File: src/rtl/alu_seq_pkg.sv
// Shared definitions for the two-pass 32-bit add/subtract sequencer:
// op codes, ALU select codes, FSM states and NZCV bit positions.
package alu_seq_pkg;

    localparam int unsigned DATA_W = 32;
    localparam int unsigned ALU_W  = 16;
    localparam int unsigned NZCV_W = 4;

    localparam logic [1:0] OP_ADD = 2'b00;
    localparam logic [1:0] OP_ADC = 2'b01;
    localparam logic [1:0] OP_SUB = 2'b10;
    localparam logic [1:0] OP_SBC = 2'b11;

    localparam logic [1:0] S_ADD = 2'b00;
    localparam logic [1:0] S_ADC = 2'b01;
    localparam logic [1:0] S_SUB = 2'b10;
    localparam logic [1:0] S_SBC = 2'b11;

    localparam int unsigned NZCV_N = 3;
    localparam int unsigned NZCV_Z = 2;
    localparam int unsigned NZCV_C = 1;
    localparam int unsigned NZCV_V = 0;

    typedef enum logic [1:0] {
        ST_IDLE = 2'b00,
        ST_LO   = 2'b01,
        ST_HI   = 2'b10,
        ST_RESP = 2'b11
    } state_t;

    typedef struct packed {
        logic [1:0]        op;
        logic [DATA_W-1:0] a;
        logic [DATA_W-1:0] b;
    } req_t;

    // ALU select for the low pass.
    function automatic logic [1:0] lo_sel(input logic [1:0] op);
        logic [1:0] sel;
        sel = S_ADD;
        case (op)
            OP_ADD:  sel = S_ADD;
            OP_ADC:  sel = S_ADC;
            OP_SUB:  sel = S_SUB;
            default: sel = S_SBC;
        endcase
        return sel;
    endfunction

    // ALU select for the high pass: always the carry-consuming flavour.
    function automatic logic [1:0] hi_sel(input logic [1:0] op);
        return (op == OP_SUB || op == OP_SBC) ? S_SBC : S_ADC;
    endfunction

    function automatic logic uses_flag_c(input logic [1:0] op);
        return (op == OP_ADC || op == OP_SBC);
    endfunction

endpackage

File: src/rtl/alu_seq32.sv
// Two-pass 32-bit add/subtract sequencer driving an external 16-bit ALU.
// Optional ALU_SEQ_SHORT16_EN adds req_w16 for single-pass 16-bit operations.
module alu_seq32
    import alu_seq_pkg::*;
(
    input  logic              clk,
    input  logic              rst,
    input  logic              req_valid,
    output logic              req_ready,
    input  logic [1:0]        req_op,
    input  logic [DATA_W-1:0] req_a,
    input  logic [DATA_W-1:0] req_b,
`ifdef ALU_SEQ_SHORT16_EN
    input  logic              req_w16,
`endif
    output logic [ALU_W-1:0]  alu_a,
    output logic [ALU_W-1:0]  alu_b,
    output logic [1:0]        alu_s,
    output logic              alu_cin,
    input  logic [ALU_W-1:0]  alu_result,
    input  logic              alu_n,
    input  logic              alu_z,
    input  logic              alu_c,
    input  logic              alu_v,
    output logic              rsp_valid,
    input  logic              rsp_ready,
    output logic [DATA_W-1:0] rsp_result,
    output logic [NZCV_W-1:0] rsp_nzcv,
    output logic [NZCV_W-1:0] flags
);

    state_t             state, state_nxt;
    req_t               req_q, req_nxt;
    logic [ALU_W-1:0]   lo_res, lo_res_nxt;
    logic               lo_z, lo_z_nxt;
    logic               lo_c, lo_c_nxt;
    logic [DATA_W-1:0]  rsp_result_nxt;
    logic [NZCV_W-1:0]  rsp_nzcv_nxt;
    logic [NZCV_W-1:0]  flags_nxt;
    logic [ALU_W-1:0]   alu_a_nxt, alu_b_nxt;
    logic [1:0]         alu_s_nxt;
    logic               alu_cin_nxt;
    logic               req_ready_nxt;
    logic               rsp_valid_nxt;
`ifdef ALU_SEQ_SHORT16_EN
    logic               w16_q, w16_nxt;
`endif

    // Registers: state plus every output, so the ALU sees clean flop outputs.
    always_ff @(posedge clk or posedge rst) begin
        if (rst) begin
            state      <= ST_IDLE;
            req_q      <= '0;
            lo_res     <= '0;
            lo_z       <= 1'b0;
            lo_c       <= 1'b0;
            rsp_result <= '0;
            rsp_nzcv   <= '0;
            flags      <= '0;
            alu_a      <= '0;
            alu_b      <= '0;
            alu_s      <= '0;
            alu_cin    <= 1'b0;
            req_ready  <= 1'b1;
            rsp_valid  <= 1'b0;
`ifdef ALU_SEQ_SHORT16_EN
            w16_q      <= 1'b0;
`endif
        end else begin
            state      <= state_nxt;
            req_q      <= req_nxt;
            lo_res     <= lo_res_nxt;
            lo_z       <= lo_z_nxt;
            lo_c       <= lo_c_nxt;
            rsp_result <= rsp_result_nxt;
            rsp_nzcv   <= rsp_nzcv_nxt;
            flags      <= flags_nxt;
            alu_a      <= alu_a_nxt;
            alu_b      <= alu_b_nxt;
            alu_s      <= alu_s_nxt;
            alu_cin    <= alu_cin_nxt;
            req_ready  <= req_ready_nxt;
            rsp_valid  <= rsp_valid_nxt;
`ifdef ALU_SEQ_SHORT16_EN
            w16_q      <= w16_nxt;
`endif
        end
    end

    // Next state, captures, and the ALU drive for whichever pass is entered next.
    always_comb begin
        state_nxt      = state;
        req_nxt        = req_q;
        lo_res_nxt     = lo_res;
        lo_z_nxt       = lo_z;
        lo_c_nxt       = lo_c;
        rsp_result_nxt = rsp_result;
        rsp_nzcv_nxt   = rsp_nzcv;
        flags_nxt      = flags;
        alu_a_nxt      = '0;
        alu_b_nxt      = '0;
        alu_s_nxt      = '0;
        alu_cin_nxt    = 1'b0;
`ifdef ALU_SEQ_SHORT16_EN
        w16_nxt        = w16_q;
`endif

        case (state)
            ST_IDLE: begin
                if (req_valid) begin
                    req_nxt.op = req_op;
                    req_nxt.a  = req_a;
                    req_nxt.b  = req_b;
`ifdef ALU_SEQ_SHORT16_EN
                    w16_nxt    = req_w16;
`endif
                    state_nxt  = ST_LO;
                end
            end
            ST_LO: begin
                lo_res_nxt = alu_result;
                lo_z_nxt   = alu_z;
                lo_c_nxt   = alu_c;
                state_nxt  = ST_HI;
`ifdef ALU_SEQ_SHORT16_EN
                if (w16_q) begin
                    rsp_result_nxt = {{ALU_W{1'b0}}, alu_result};
                    rsp_nzcv_nxt   = {alu_n, alu_z, alu_c, alu_v};
                    flags_nxt      = {alu_n, alu_z, alu_c, alu_v};
                    state_nxt      = ST_RESP;
                end
`endif
            end
            ST_HI: begin
                rsp_result_nxt = {alu_result, lo_res};
                rsp_nzcv_nxt   = {alu_n, lo_z & alu_z, alu_c, alu_v};
                flags_nxt      = {alu_n, lo_z & alu_z, alu_c, alu_v};
                state_nxt      = ST_RESP;
            end
            ST_RESP: begin
                if (rsp_ready) begin
                    state_nxt = ST_IDLE;
                end
            end
            default: state_nxt = ST_IDLE;
        endcase

        // On accept req_nxt already holds the incoming operands.
        case (state_nxt)
            ST_LO: begin
                alu_a_nxt   = req_nxt.a[ALU_W-1:0];
                alu_b_nxt   = req_nxt.b[ALU_W-1:0];
                alu_s_nxt   = lo_sel(req_nxt.op);
                alu_cin_nxt = uses_flag_c(req_nxt.op) ? flags[NZCV_C] : 1'b0;
            end
            ST_HI: begin
                alu_a_nxt   = req_nxt.a[DATA_W-1:ALU_W];
                alu_b_nxt   = req_nxt.b[DATA_W-1:ALU_W];
                alu_s_nxt   = hi_sel(req_nxt.op);
                alu_cin_nxt = lo_c_nxt;
            end
            default: ;
        endcase

        req_ready_nxt = (state_nxt == ST_IDLE);
        rsp_valid_nxt = (state_nxt == ST_RESP);
    end

endmodule

File: config.mk
export PLATFORM = asap7
export DESIGN_NAME = alu_seq32
export DESIGN_NICKNAME = d
export VERILOG_FILES = /design/src/rtl/alu_seq_pkg.sv /design/src/rtl/alu_seq32.sv
export SDC_FILE = /design/constraint.sdc
export NUM_CORES = 1
export LEC_CHECK = 0
export BUFFER_PORTS_ARGS = -buffer_cell BUFx4_ASAP7_75t_R
export CAP_MARGIN = 20
export CORE_ASPECT_RATIO = 1.5
export CORE_MARGIN = 1.2
export CORE_UTILIZATION = 45
export CORNER = WC
export DETAILED_ROUTE_END_ITERATION = 16
export HOLD_SLACK_MARGIN = 3.0
export PLACE_DENSITY = 0.7
export SLEW_MARGIN = 20
export SYNTH_ARGS = -nofsm -noshare
export SYNTH_HDL_FRONTEND = slang
export SYNTH_SLANG_ARGS = --single-unit
File: constraint.sdc
# times in ps, capacitances in fF
create_clock -name clk -period 875 [get_ports clk]
set_clock_uncertainty 15 [all_clocks]
set_input_delay 0 -clock clk [delete_from_list [all_inputs] [get_ports clk]]
set_output_delay 0 -clock clk [all_outputs]
set_load 1 [all_outputs]
## After elaboration in Yosys (flattened, before gate mapping)

Index checks and enable logic that the tools add are counted.

| storage, ports and cells | value |
|---|---|
| register bits after elaboration | 159 |
| output and inout bits | 77 |
| input bits | 90 |
| word-level logic and storage cells | 43 |

| cells by class | value |
|---|---|
| bitwise gates (word level) | 1 |
| muxes and demuxes | 13 |
| reductions and logical operators | 5 |
| equal/unequal tests | 9 |

Operators with widths:

| kind | count |
|---|---|
| $mux W66 | 2 |
| $pmux W16 S2 | 2 |
| $eq A2 B2 Y1 const B | 6 |
| $pmux W2 S4 | 1 |
| $eq A2 B1 Y1 const B | 3 |
| $logic_not A2 Y1 | 3 |
| $mux W2 | 3 |
| $pmux W2 S3 | 1 |
| $pmux W2 S2 | 1 |
| $logic_or A1 B1 Y1 | 2 |
| $mux W1 | 2 |
| $pmux W1 S2 | 1 |
| $and A1 B1 Y1 | 1 |

## Depth between registers and ports, before layout

Gate-level depths: netlist (run 1).

| logic depth | value |
|---|---|
| depth after elaboration | 6 |
| depth in mapped cells | 6 |
| depth with buffers taken out | 3 |

## Worst setup path before layout (run 1)

No wires, ideal clock.

| timing | value |
|---|---|
| kind | flip-flop to flip-flop |
| from | reg state[1] |
| to | reg flags[2] |
| stages on the path, launching flop included | 5 |
| data arrival time | 287.8 ps |
| data required time | 821.5 ps |
| setup slack | 533.8 ps |
| setup time | 38.5 ps |
| buffers on the path | 2 |
| clock period less this slack | 341.2 ps |
| cell sequence | DFFASRHQNx1 -> BUFx3 -> BUFx3 -> OR4x1 -> OAI21x1 |

| on the way | value |
|---|---|
| word-level cells in the longest chain between the ends | 1 |

Ends and longest elaborated chain:

| item | line | RTL |
|---|---|---|
| from (decl) | alu_seq32.sv:32 | `state_t state, state_nxt;` |
| from (signal assigned) | alu_seq32.sv:70 | `state <= state_nxt;` |
| $eq A2 B2 Y1 | alu_seq32.sv:108 | `case (state)` |
| to (signal assigned) | alu_seq32.sv:77 | `flags <= flags_nxt;` |
| to (decl) | alu_seq32.sv:29 | `output logic [NZCV_W-1:0] flags` |

No other way between the ends.
A chain may end at the register's enable or synchronous reset.

## Worst setup path after layout (run 1)

| timing | value |
|---|---|
| from | reg state[0] |
| to | reg alu_b[14] |

| on the way | value |
|---|---|
| word-level cells in the longest chain between the ends | 4 |
| elaborated cells between the ends (all ways) | 11 |
| those cells by class | eq/ne (5); mux (5); reduce/logical (1) |

Ends and longest elaborated chain:

| item | line | RTL |
|---|---|---|
| $eq A2 B2 Y1 (tied with other cells) | alu_seq32.sv:108 |  |
| $pmux W2 S4 | alu_seq32.sv:108 |  |
| $eq A2 B2 Y1 / $eq A2 B1 Y1 (equally long branches) | alu_seq32.sv:149 | `case (state_nxt)` |
| $pmux W16 S2 (*) | alu_seq32.sv:149 |  |
| net alu_b_nxt[14] | alu_seq32.sv:40 | `logic [ALU_W-1:0] alu_a_nxt, alu_b_nxt;` |
| to (signal assigned) | alu_seq32.sv:79 | `alu_b <= alu_b_nxt;` |
| to (decl) | alu_seq32.sv:17 | `output logic [ALU_W-1:0] alu_b,` |

Mark *: on every way through the listed nets, which the timed path passes. The rest lies on a longest branch.

==> summary.txt, run 1 <==
Outcome
  – Outcome: finished, final reports clean

Power and ir drop
  – VDD IR max: 3907 µV
  – Leak pwr: 1.453 µW
  – PwrDens: 5498 mW/mm²
  – Tot Pwr: 734.4 µW

Logic synthesis
  – Synth cell types: 21
  – Mapped Cells: 547
  – Flops & latches, synth: 125
  – Synthesis warning total: 1
  – Sequential cell area fraction in the yosys report: 57.54%
  – Synth Cell Area: 82.35 µm²
  – Syn_area_per_cell: 0.1505 µm²

Routing
  – Vias per cell: 5.668
  – DRC viols: 0
  – Routed via count: 7232
  – Routed WL per cell: 1.661 µm
  – Final wirelength: 2119 µm
  – Total iterations of the first detailed-routing run: 4
  – Remaining antenna violation count: 0
  – Iter 0 DRT Violations: 139

Finish
  – FF+latch area: 47.39 µm²
  – Most frequent cells in the layout: BUFx2, BUFx4, DFFASRHQNx1, TIEHIx1, OA21x2
  – Final Cell Area: 133.6 µm²
  – Share of cells above drive strength 1: 56.75%
  – Final net count: 1233
  – Commonest non-fill, non-tap cell in the layout: BUFx2
  – P&R area growth vs syn: 62.22%
  – Filler cell count: 789
  – Antenna Cells: 0
  – Area of the multi-input gates: 27.00 µm²

STA
  – Setup TNS: 0 ps
  – Final period util: 58.90%
  – Slew margin rel.: 26.38%
  – Worst-margin pin slew: 235.6 ps
  – RSZ-0062 raised after global routing: no
  – Slew Viols, Final: 0
  – # setup viols final: 0
  – Endpoints failing hold: 0
  – Minimum clock period after layout: 515.4 ps
  – Fmax: 1.940 GHz

Clocking
  – Clk slew on worst S/H paths: 22 ps
  – CTS tree: built
  – Max Buffers Root-to-Sink: 2
  – CTS H-tree depth: 4
  – Clk Latency, worst-skew pair: 121 ps
  – Root Buffer: BUFx4
  – Cts bufs inserted: 17
  – Sink Count: 125
  – Hold-fix buffers, CTS: 191
  – Post-CTS setup buffer count: 0

Worst setup path
  – Crit end category: flip-flop
  – Worst Setup Start Kind: flip-flop
  – Critical path peak fanout: 74
  – Worst reg2reg startpoint: state[0]$_DFF_PP0_
  – Reg2Reg Setup Slack: 360 ps
  – Worst R2R End: alu_b[14]$_DFF_PP0_
  – Crit Path Category: reg2reg
  – Reg2reg path depth: 5
  – CP arrival: 586 ps
  – Req. time, crit path: 945 ps

Global route
  – Total gr overflow: 0
  – Largest net degree at the start of global routing: 75
  – First-pass GRT wire length: 3194 µm
  – Vias in the first global route: 6638
  – All-layer global routing usage: 9.511%

Placed design
  – DP HPWL: 1288 µm
  – IO buf count: 166
  – Placer Congestion: 0.5249
  – Dpl cell area: 105.1 µm²

Worst hold path
  – Hold depth: 7
  – Hold Crit Start: alu_z
  – Hold Path End: flags[2]$_DFFE_PP0P_
  – Worst min path class: in2reg

Floorplan
  – Die width: 13.45 µm
  – Core box area: 177.6 µm²
  – Starting Density: 46.37%
  – # IOs: 167
  – Total die area: 255.0 µm²
  – Cell Rows: 60
  – Die Height: 18.97 µm

Job
  – Max cap viols: 0
report_power, final:
| group | internal (µW) | leakage, µW | switching, µW | total (µW) |
|---|---|---|---|---|
| registers | 223 | 0.312 | 29.0 | 252 |
| logic | 203 | 1.05 | 145 | 349 |
| clock network | 75.3 | 0.0948 | 57.7 | 133 |
worst max-delay path, cell delays in order, from the launching register on:
cell         delay [ps]
DFFASRHQNx1         104
BUFx2                75
BUFx5               121
AND3x1               74
BUFx2                29
OA21x2               28
sequential cells by signal, indices dropped and copies added (netlist names):
name        flops
state           2
rsp_result     32
lo_res         16
rsp_valid       1
req_ready       1
alu_a          16
alu_b          16
req_q          33
flags           4
lo_z            1
alu_cin         1
alu_s           2
per-layer routing:
metal | up-vias | routed length [µm] | track usage [%]
M4 | 96 | 215 | 3.318
M5 | 0 | 88 | 3.376
M1 | 2796 | - | -
M6 | 0 | 0 | 0
M3 | 480 | 1175 | 20.95
M2 | 3860 | 640 | 18.59
M7 | - | 0 | 0
logic make-up (layout without fill, tap and decap cells):
kind of cell | Yosys count | after routing | share of synthesized area, %
flops | 125 | 125 | 57.54
simple gates | 160 | 160 | 17.28
other cells | 1 | 125 | 0.05312
buf+inv | 136 | 621 | 9.614
compound gates | 125 | 125 | 15.51
worst max-delay path by stage:
stage / from / to / slack [ps] / cells past startpoint
floorplan: rst / req_ready$_DFF_PP1_ / 100 / 1
global placement: state[0]$_DFF_PP0_ / lo_res[0]$_DFFE_PP0P_ / 394 / 4
detailed placement: state[0]$_DFF_PP0_ / lo_res[7]$_DFFE_PP0P_ / 386 / 4
CTS: state[1]$_DFF_PP0_ / req_q[29]$_DFF_PP0_ / 371 / 4
global route: state[0]$_DFF_PP0_ / alu_b[11]$_DFF_PP0_ / 347 / 5
finish: state[0]$_DFF_PP0_ / alu_b[14]$_DFF_PP0_ / 360 / 5
cell usage after synthesis (all sizes together):
master	instances	area, µm²
AND2	5	0.4374
AND3	33	2.887
AND4	1	0.1021
AO21	2	0.1750
AOI21	1	0.1166
BUF	42	3.762
DFFASRHQN	125	47.39
INV	94	4.155
NAND2	34	2.974
NAND3	1	0.2916
NOR2	33	2.887
OA21	120	12.25
OAI21	2	0.2333
OR3	52	4.549
OR4	1	0.1021
TIEHI	1	0.04374
layout make-up:
cell class | instances | share of cell area [%]
sequential | 125 | 35.47
inverter | 94 | 3.143
tap | 120 | 2.620
tie | 125 | 4.093
clock inverter | 12 | 0.8077
timing repair buffer | 495 | 30.81
multi-input combinational | 285 | 20.21
clock buffer | 20 | 2.838
through the flow:
stage          instances  hold slack, ps  util, %  worst slack [ps]
5_1_grt             1276           3.960    75.22             347.3
2_1_floorplan        671          -6.925        -             99.70
3_5_place_dp         921           35.03    59.16             386.4
3_3_place_gp         921           34.79    59.16             393.6
4_1_cts             1144          -67.73    69.80             370.9
6_report            1276           6.976    75.22             359.6
(Power assumes the default switching activity.)
==> run 2: changes to the inputs <==
--- a/config.mk
+++ b/config.mk
@@ -13,7 +13,7 @@
 export CORNER = WC
 export DETAILED_ROUTE_END_ITERATION = 16
 export HOLD_SLACK_MARGIN = 3.0
-export PLACE_DENSITY = 0.7
+export PLACE_DENSITY = 0.73
 export SLEW_MARGIN = 20
 export SYNTH_ARGS = -nofsm -noshare
 export SYNTH_HDL_FRONTEND = slang
==> constraint.sdc (replaced) <==
# times in ps, capacitances in fF
create_clock -name clk -period 470 [get_ports clk]
set_clock_uncertainty 15 [all_clocks]
set_input_delay 0 -clock clk [delete_from_list [all_inputs] [get_ports clk]]
set_output_delay 0 -clock clk [all_outputs]
set_load 1 [all_outputs]
==> summary.txt, run 2 (synthesis results as in run 1) <==
Placed design
  – DP HPWL: 1287 µm (was 1288 µm)
  – Pre-CTS WS: 68.10 ps (was 386.4 ps)
  – Placed cell count: 925 (was 921)
  – Placer Congestion: 0.5256 (was 0.5249)
  – IO buf count: 166 (unchanged)

Routing
  – Routed M4 length: 201 µm (was 215 µm)
  – Total iterations of the first detailed-routing run: 3 (was 4)
  – M3 WL: 1204 µm (was 1175 µm)
  – Vias per cell: 5.710 (was 5.668)
  – DRC viols: 0 (unchanged)
  – Routed via count: 7315 (was 7232)
  – Wl on M2: 671 µm (was 640 µm)
  – Final wirelength: 2168 µm (was 2119 µm)
  – Remaining antenna violation count: 0 (unchanged)
  – Routed WL per cell: 1.692 µm (was 1.661 µm)
  – Iter 0 DRT Violations: 114 (was 139)

Clocking
  – CTS tree: built (unchanged)
  – Sink Count: 125 (unchanged)
  – Cts bufs inserted: 17 (unchanged)
  – Root Buffer: BUFx4 (unchanged)
  – CTS H-tree depth: 4 (unchanged)
  – Max Buffers Root-to-Sink: 2 (unchanged)
  – Clk Latency, worst-skew pair: 122 ps (was 121 ps)
  – Clk slew on worst S/H paths: 24 ps (was 22 ps)

Floorplan
  – Core box area: 177.6 µm² (unchanged)
  – Total die area: 255.0 µm² (unchanged)
  – Die Height: 18.97 µm (unchanged)
  – Cell Rows: 60 (unchanged)
  – # IOs: 167 (unchanged)
  – Die width: 13.45 µm (unchanged)
  – Starting Density: 46.37% (unchanged)

Finish
  – Top Registers: req_q: 33 flops, rsp_result: 32 flops (unchanged)
  – Commonest non-fill, non-tap cell in the layout: BUFx2 (unchanged)
  – Antenna Cells: 0 (unchanged)
  – P&R area growth vs syn: 62.75% (was 62.22%)
  – Final net count: 1238 (was 1233)
  – Max FFs per register: 33 (unchanged)
  – Final Non-Filler Cells: 1281 (was 1276)
  – Share of cells above drive strength 1: 56.93% (was 56.75%)
  – Final core utilization: 75.47% (was 75.22%)
  – Biggest register: req_q (unchanged)
  – Most frequent cells in the layout: BUFx2, BUFx4, DFFASRHQNx1, TIEHIx1, OA21x2 (unchanged)

Outcome
  – Outcome: finished, final reports clean (unchanged)

Worst hold path
  – Hold Path End: alu_b[11]$_DFF_PP0_ (was flags[2]$_DFFE_PP0P_)
  – Hold Crit Start: req_b[11] (was alu_z)
  – Hold depth: 6 (was 7)
  – Worst min path class: in2reg (unchanged)

STA
  – Slew margin rel.: 36.18% (was 26.38%)
  – Worst-margin pin slew: 204.2 ps (was 235.6 ps)
  – Fmax: 2.333 GHz (was 1.940 GHz)
  – Minimum clock period after layout: 428.7 ps (was 515.4 ps)
  – Endpoints failing hold: 0 (unchanged)
  – RSZ-0062 raised after global routing: no (unchanged)
  – Final setup margin: 41.33 ps (was 359.6 ps)
  – # setup viols final: 0 (unchanged)
  – Final period util: 91.21% (was 58.90%)
  – Slew Viols, Final: 0 (unchanged)
  – Setup TNS: 0 ps (unchanged)

Power and ir drop
  – VDD IR max: 6223 µV (was 3907 µV)
  – PwrDens: 10200 mW/mm² (was 5498 mW/mm²)
  – Leak pwr: 1.461 µW (was 1.453 µW)

Global route
  – M2 GRT Util: 19.01% (was 18.59%)
  – GR Util M3: 20.80% (was 20.95%)
  – GR peak layer: M3 (unchanged)
  – Global Route M4 Usage: 2.835% (was 3.318%)
  – Total gr overflow: 0 (unchanged)
  – All-layer global routing usage: 9.393% (was 9.511%)
  – First-pass GRT wire length: 3168 µm (was 3194 µm)
  – Vias in the first global route: 6658 (was 6638)
  – Largest net degree at the start of global routing: 78 (was 75)

Worst setup path
  – Crit end category: flip-flop (unchanged)
  – Crit-path most repeated cell: BUFx2 (unchanged)
  – Slowest cell on crit path: DFFASRHQNx1 (was BUFx5)
  – WP buf/inv: 2 (was 3)
  – Reg2reg path depth: 4 (was 5)
  – Req. time, crit path: 541 ps (was 945 ps)
  – Largest stage delay, worst path: 123 ps (was 121 ps)
  – Worst Setup Start Kind: flip-flop (unchanged)
  – Worst R2R End: alu_cin$_DFF_PP0_ (was alu_b[14]$_DFF_PP0_)
  – Reg2Reg Setup Slack: 41 ps (was 360 ps)
  – CP arrival: 500 ps (was 586 ps)
  – Crit Path Category: reg2reg (unchanged)
  – Cells along the critical path: BUFx2 > AND4x1 > OA21x2 > BUFx2 (was BUFx2 > BUFx5 > AND3x1 > BUFx2 > OA21x2)
  – Critical path peak fanout: 32 (was 74)
  – Worst reg2reg startpoint: state[0]$_DFF_PP0_ (unchanged)
  – Cell family with most CP delay: buffers and inverters (unchanged)

Job
  – Max cap viols: 0 (unchanged)
run 2: area by class of cell:
cell class              instances  area (µm²)
fillers                       768       43.57
clock inverters                12       1.094
clock buffers                  20       3.689
multi-input cells             285       27.00
inverters                      94       4.214
tie cells                     125       5.468
flip-flops and latches        125       47.39
repair buffers                500       41.67
well taps                     120       3.499
run 2: worst register-to-register path, stage by stage (launching register included):
cell and delay [ps]:
DFFASRHQNx1 123, BUFx2 122, AND4x1 76, OA21x2 34, BUFx2 25
run 2: metrics by stage:
step                      hold WS [ps]  total power, µW  cell area, µm²
after floorplan                 -6.925            881.5           87.79
after global placement           35.56             1022           105.5
after detailed placement         35.47             1034           105.5
after CTS                       -69.19             1336           124.4
after global routing             3.997             1415           134.0
final                            9.196             1367           134.0
run 2: how the worst max path moves through the flow:
stage / start / to / slack [ps] / depth (start not counted)
finish: state[0]$_DFF_PP0_ / alu_cin$_DFF_PP0_ / 41 / 4
detailed placement: state[1]$_DFF_PP0_ / lo_res[12]$_DFFE_PP0P_ / 68 / 3
CTS: state[0]$_DFF_PP0_ / alu_a[6]$_DFF_PP0_ / 49 / 4
global route: state[0]$_DFF_PP0_ / alu_cin$_DFF_PP0_ / 23 / 4
global placement: state[1]$_DFF_PP0_ / lo_res[13]$_DFFE_PP0P_ / 76 / 3
floorplan: rst / req_ready$_DFF_PP1_ / 74 / 1
run 2: metal layers:
metal / share of wire (%) / vias to the layer above
M1: - / 2806
M2: 31 / 3899
M5: 4.2 / 0
M6: 0 / 0
M4: 9.3 / 105
M7: 0 / -
M3: 56 / 505
run 2: timing repair:
action,CTS,global route
setup buffers,0,0
hold buffers,192,132
hold endpoints to repair,187,78
run 2: where the power goes:
part	total, µW	internal, µW	switching [µW]
clock network	245	137	108
registers	470	414	55.3
logic	652	379	272
==> run 3: changes to the inputs <==
--- a/config.mk
+++ b/config.mk
@@ -6,11 +6,12 @@
 export NUM_CORES = 1
 export LEC_CHECK = 0
 export BUFFER_PORTS_ARGS = -buffer_cell BUFx4_ASAP7_75t_R
-export CAP_MARGIN = 20
+export CAP_MARGIN = 10
 export CORE_ASPECT_RATIO = 1.5
 export CORE_MARGIN = 1.2
 export CORE_UTILIZATION = 45
 export CORNER = WC
+export CTS_BUF_LIST = BUFx16f_ASAP7_75t_R
 export DETAILED_ROUTE_END_ITERATION = 16
 export HOLD_SLACK_MARGIN = 3.0
 export PLACE_DENSITY = 0.73
==> summary.txt, run 3 (synthesis results as in run 1) <==
Outcome
  – Outcome: finished, final reports clean (unchanged)

Finish
  – Max FFs per register: 33 (unchanged)
  – Commonest non-fill, non-tap cell in the layout: BUFx2 (unchanged)
  – Final Non-Filler Cells: 1141 (was 1281)
  – Final net count: 1098 (was 1238)
  – P&R area growth vs syn: 53.08% (was 62.75%)
  – Biggest register: req_q (unchanged)
  – Antenna Cells: 0 (unchanged)
  – Most frequent cells in the layout: BUFx2, BUFx4, DFFASRHQNx1, TIEHIx1, OA21x2 (unchanged)
  – Share of cells above drive strength 1: 50.83% (was 56.93%)
  – Final core utilization: 70.99% (was 75.47%)
  – Top Registers: req_q: 33 flops, rsp_result: 32 flops (unchanged)

Placed design
  – Pre-CTS WS: 68.10 ps (unchanged)
  – IO buf count: 166 (unchanged)
  – Placed cell count: 925 (unchanged)
  – DP HPWL: 1287 µm (unchanged)
  – Placer Congestion: 0.5256 (unchanged)

Floorplan
  – Starting Density: 46.37% (unchanged)
  – Core box area: 177.6 µm² (unchanged)
  – Cell Rows: 60 (unchanged)
  – Total die area: 255.0 µm² (unchanged)
  – # IOs: 167 (unchanged)
  – Die width: 13.45 µm (unchanged)
  – Die Height: 18.97 µm (unchanged)

STA
  – # setup viols final: 0 (unchanged)
  – RSZ-0062 raised after global routing: no (unchanged)
  – Slew Viols, Final: 0 (unchanged)
  – Slew margin rel.: 35.59% (was 36.18%)
  – Fmax: 2.449 GHz (was 2.333 GHz)
  – Final period util: 86.88% (was 91.21%)
  – Setup TNS: 0 ps (unchanged)
  – Endpoints failing hold: 0 (unchanged)
  – Final setup margin: 61.65 ps (was 41.33 ps)
  – Minimum clock period after layout: 408.3 ps (was 428.7 ps)
  – Worst-margin pin slew: 206.1 ps (was 204.2 ps)

Clocking
  – CTS tree: built (unchanged)
  – Post-CTS sizing: 0
  – Cts bufs inserted: 17 (unchanged)
  – Clk slew on worst S/H paths: 16 ps (was 24 ps)
  – Clk Latency, worst-skew pair: 82 ps (was 122 ps)
  – Root Buffer: BUFx16f (was BUFx4)
  – Sink Count: 125 (unchanged)
  – Max Buffers Root-to-Sink: 2 (unchanged)
  – CTS H-tree depth: 4 (unchanged)

Routing
  – Remaining antenna violation count: 0 (unchanged)
  – Vias per cell: 5.761 (was 5.710)
  – Final wirelength: 1901 µm (was 2168 µm)
  – Total iterations of the first detailed-routing run: 2 (was 3)
  – Routed via count: 6573 (was 7315)
  – Routed WL per cell: 1.666 µm (was 1.692 µm)
  – DRC viols: 0 (unchanged)
  – Iter 0 DRT Violations: 102 (was 114)

Job
  – Max cap viols: 0 (unchanged)

Worst setup path
  – Crit Path Category: reg2reg (unchanged)
  – WP buf/inv: 1 (was 2)
  – Slowest cell on crit path: DFFASRHQNx1 (unchanged)
  – WP depth: 3 (was 4)
  – Critical path peak fanout: 61 (was 32)
  – Largest stage delay, worst path: 125 ps (was 123 ps)
  – Worst Setup Start Kind: flip-flop (unchanged)
  – CP arrival: 437 ps (was 500 ps)
  – Crit end category: flip-flop (unchanged)
  – Cells along the critical path: BUFx6f > AND2x2 > OA21x2 (was BUFx2 > AND4x1 > OA21x2 > BUFx2)
  – Cell family with most CP delay: flip-flops (was buffers and inverters)
  – Req. time, crit path: 499 ps (was 541 ps)
  – Reg2reg path depth: 3 (was 4)

Power and ir drop
  – Clock power frac: 23.4% (was 17.9%)
  – VDD IR max: 6728 µV (was 6223 µV)
  – Int Power: 964.8 µW (was 929.7 µW)
  – Sw power: 431.1 µW (was 435.8 µW)
  – PwrDens: 11080 mW/mm² (was 10200 mW/mm²)
  – Switching share of power: 30.85% (was 31.88%)
  – Leak pwr: 1.350 µW (was 1.461 µW)
  – Comb pwr share: 43.0% (was 47.7%)
  – Flop pwr share: 33.6% (was 34.4%)

Global route
  – All-layer global routing usage: 9.187% (was 9.393%)
  – First-pass GRT wire length: 3089 µm (was 3168 µm)
  – Largest net degree at the start of global routing: 81 (was 78)
  – Vias in the first global route: 6590 (was 6658)
  – Total gr overflow: 0 (unchanged)

Worst hold path
  – Hold depth: 4 (was 6)
  – Worst min path class: in2reg (unchanged)
==> run 3: changes by cell type in the layout (fill, tap and decap cells not counted), moves of 2 or more <==
cell     change
BUFx8        -2
INVx1        +2
BUFx16f     +18
BUFx2      -143
BUFx10      -16
==> run 3: area by class of cell <==
type / instances / area, µm²
multi-input combinational: 285 / 27.00
inverter: 94 / 4.214
tie: 125 / 5.468
tap: 120 / 3.499
timing repair buffer: 360 / 31.80
clock inverter: 15 / 1.239
clock buffer: 17 / 5.453
sequential: 125 / 47.39
fill: 845 / 51.53
==> run 3: final timing paths <==
check | from | end | slack [ps]
worst max-delay path | state[1]$_DFF_PP0_ | lo_res[8]$_DFFE_PP0P_ | 62
worst max register to register | state[1]$_DFF_PP0_ | lo_res[8]$_DFFE_PP0P_ | 62
max in group asynchronous | rst | req_q[56]$_DFF_PP0_ | 280
min in group asynchronous | rst | alu_b[9]$_DFF_PP0_ | 14
worst min register to register | flags[2]$_DFFE_PP0P_ | flags[2]$_DFFE_PP0P_ | 73
worst min-delay path | req_a[19] | req_q[51]$_DFF_PP0_ | 3
==> run 3: metal layers <==
layer / up-vias / track usage, % / wire, µm
M1: 2526 / - / -
M2: 3549 / 18.26 / 619
M3: 405 / 20.20 / 1031
M4: 93 / 3.209 / 175
M5: 0 / 2.987 / 74
M6: 0 / 0 / 0
M7: - / 0 / 0
==> run 3: repair_timing <==
action | CTS | global route
setup buffers | 0 | 0
hold buffers | 178 | 4
hold endpoints to repair | 186 | 21
==> run 3: worst register-to-register path, stage delays in order (launching register included) <==
cell,delay (ps)
DFFASRHQNx1,125
BUFx6f,89
AND2x2,89
OA21x2,53
==> run 3: through the flow <==
stage | total power (µW) | hold slack [ps] | instance area (µm²)
after global placement | 1022 | 35.56 | 105.5
after CTS | 1400 | 3.114 | 125.2
after global routing | 1446 | 3.201 | 126.1
after floorplan | 881.5 | -6.925 | 87.79
after detailed placement | 1034 | 35.47 | 105.5
final | 1397 | 2.923 | 126.1
==> run 3: power by group through the flow <==
stage                     logic (µW)  clock network (µW)  registers, µW
after floorplan                  416                   0            466
after global placement           550                   0            472
after detailed placement         560                   0            474
after CTS                        600                 329            470
after global routing             632                 338            476
final                            600                 327            470
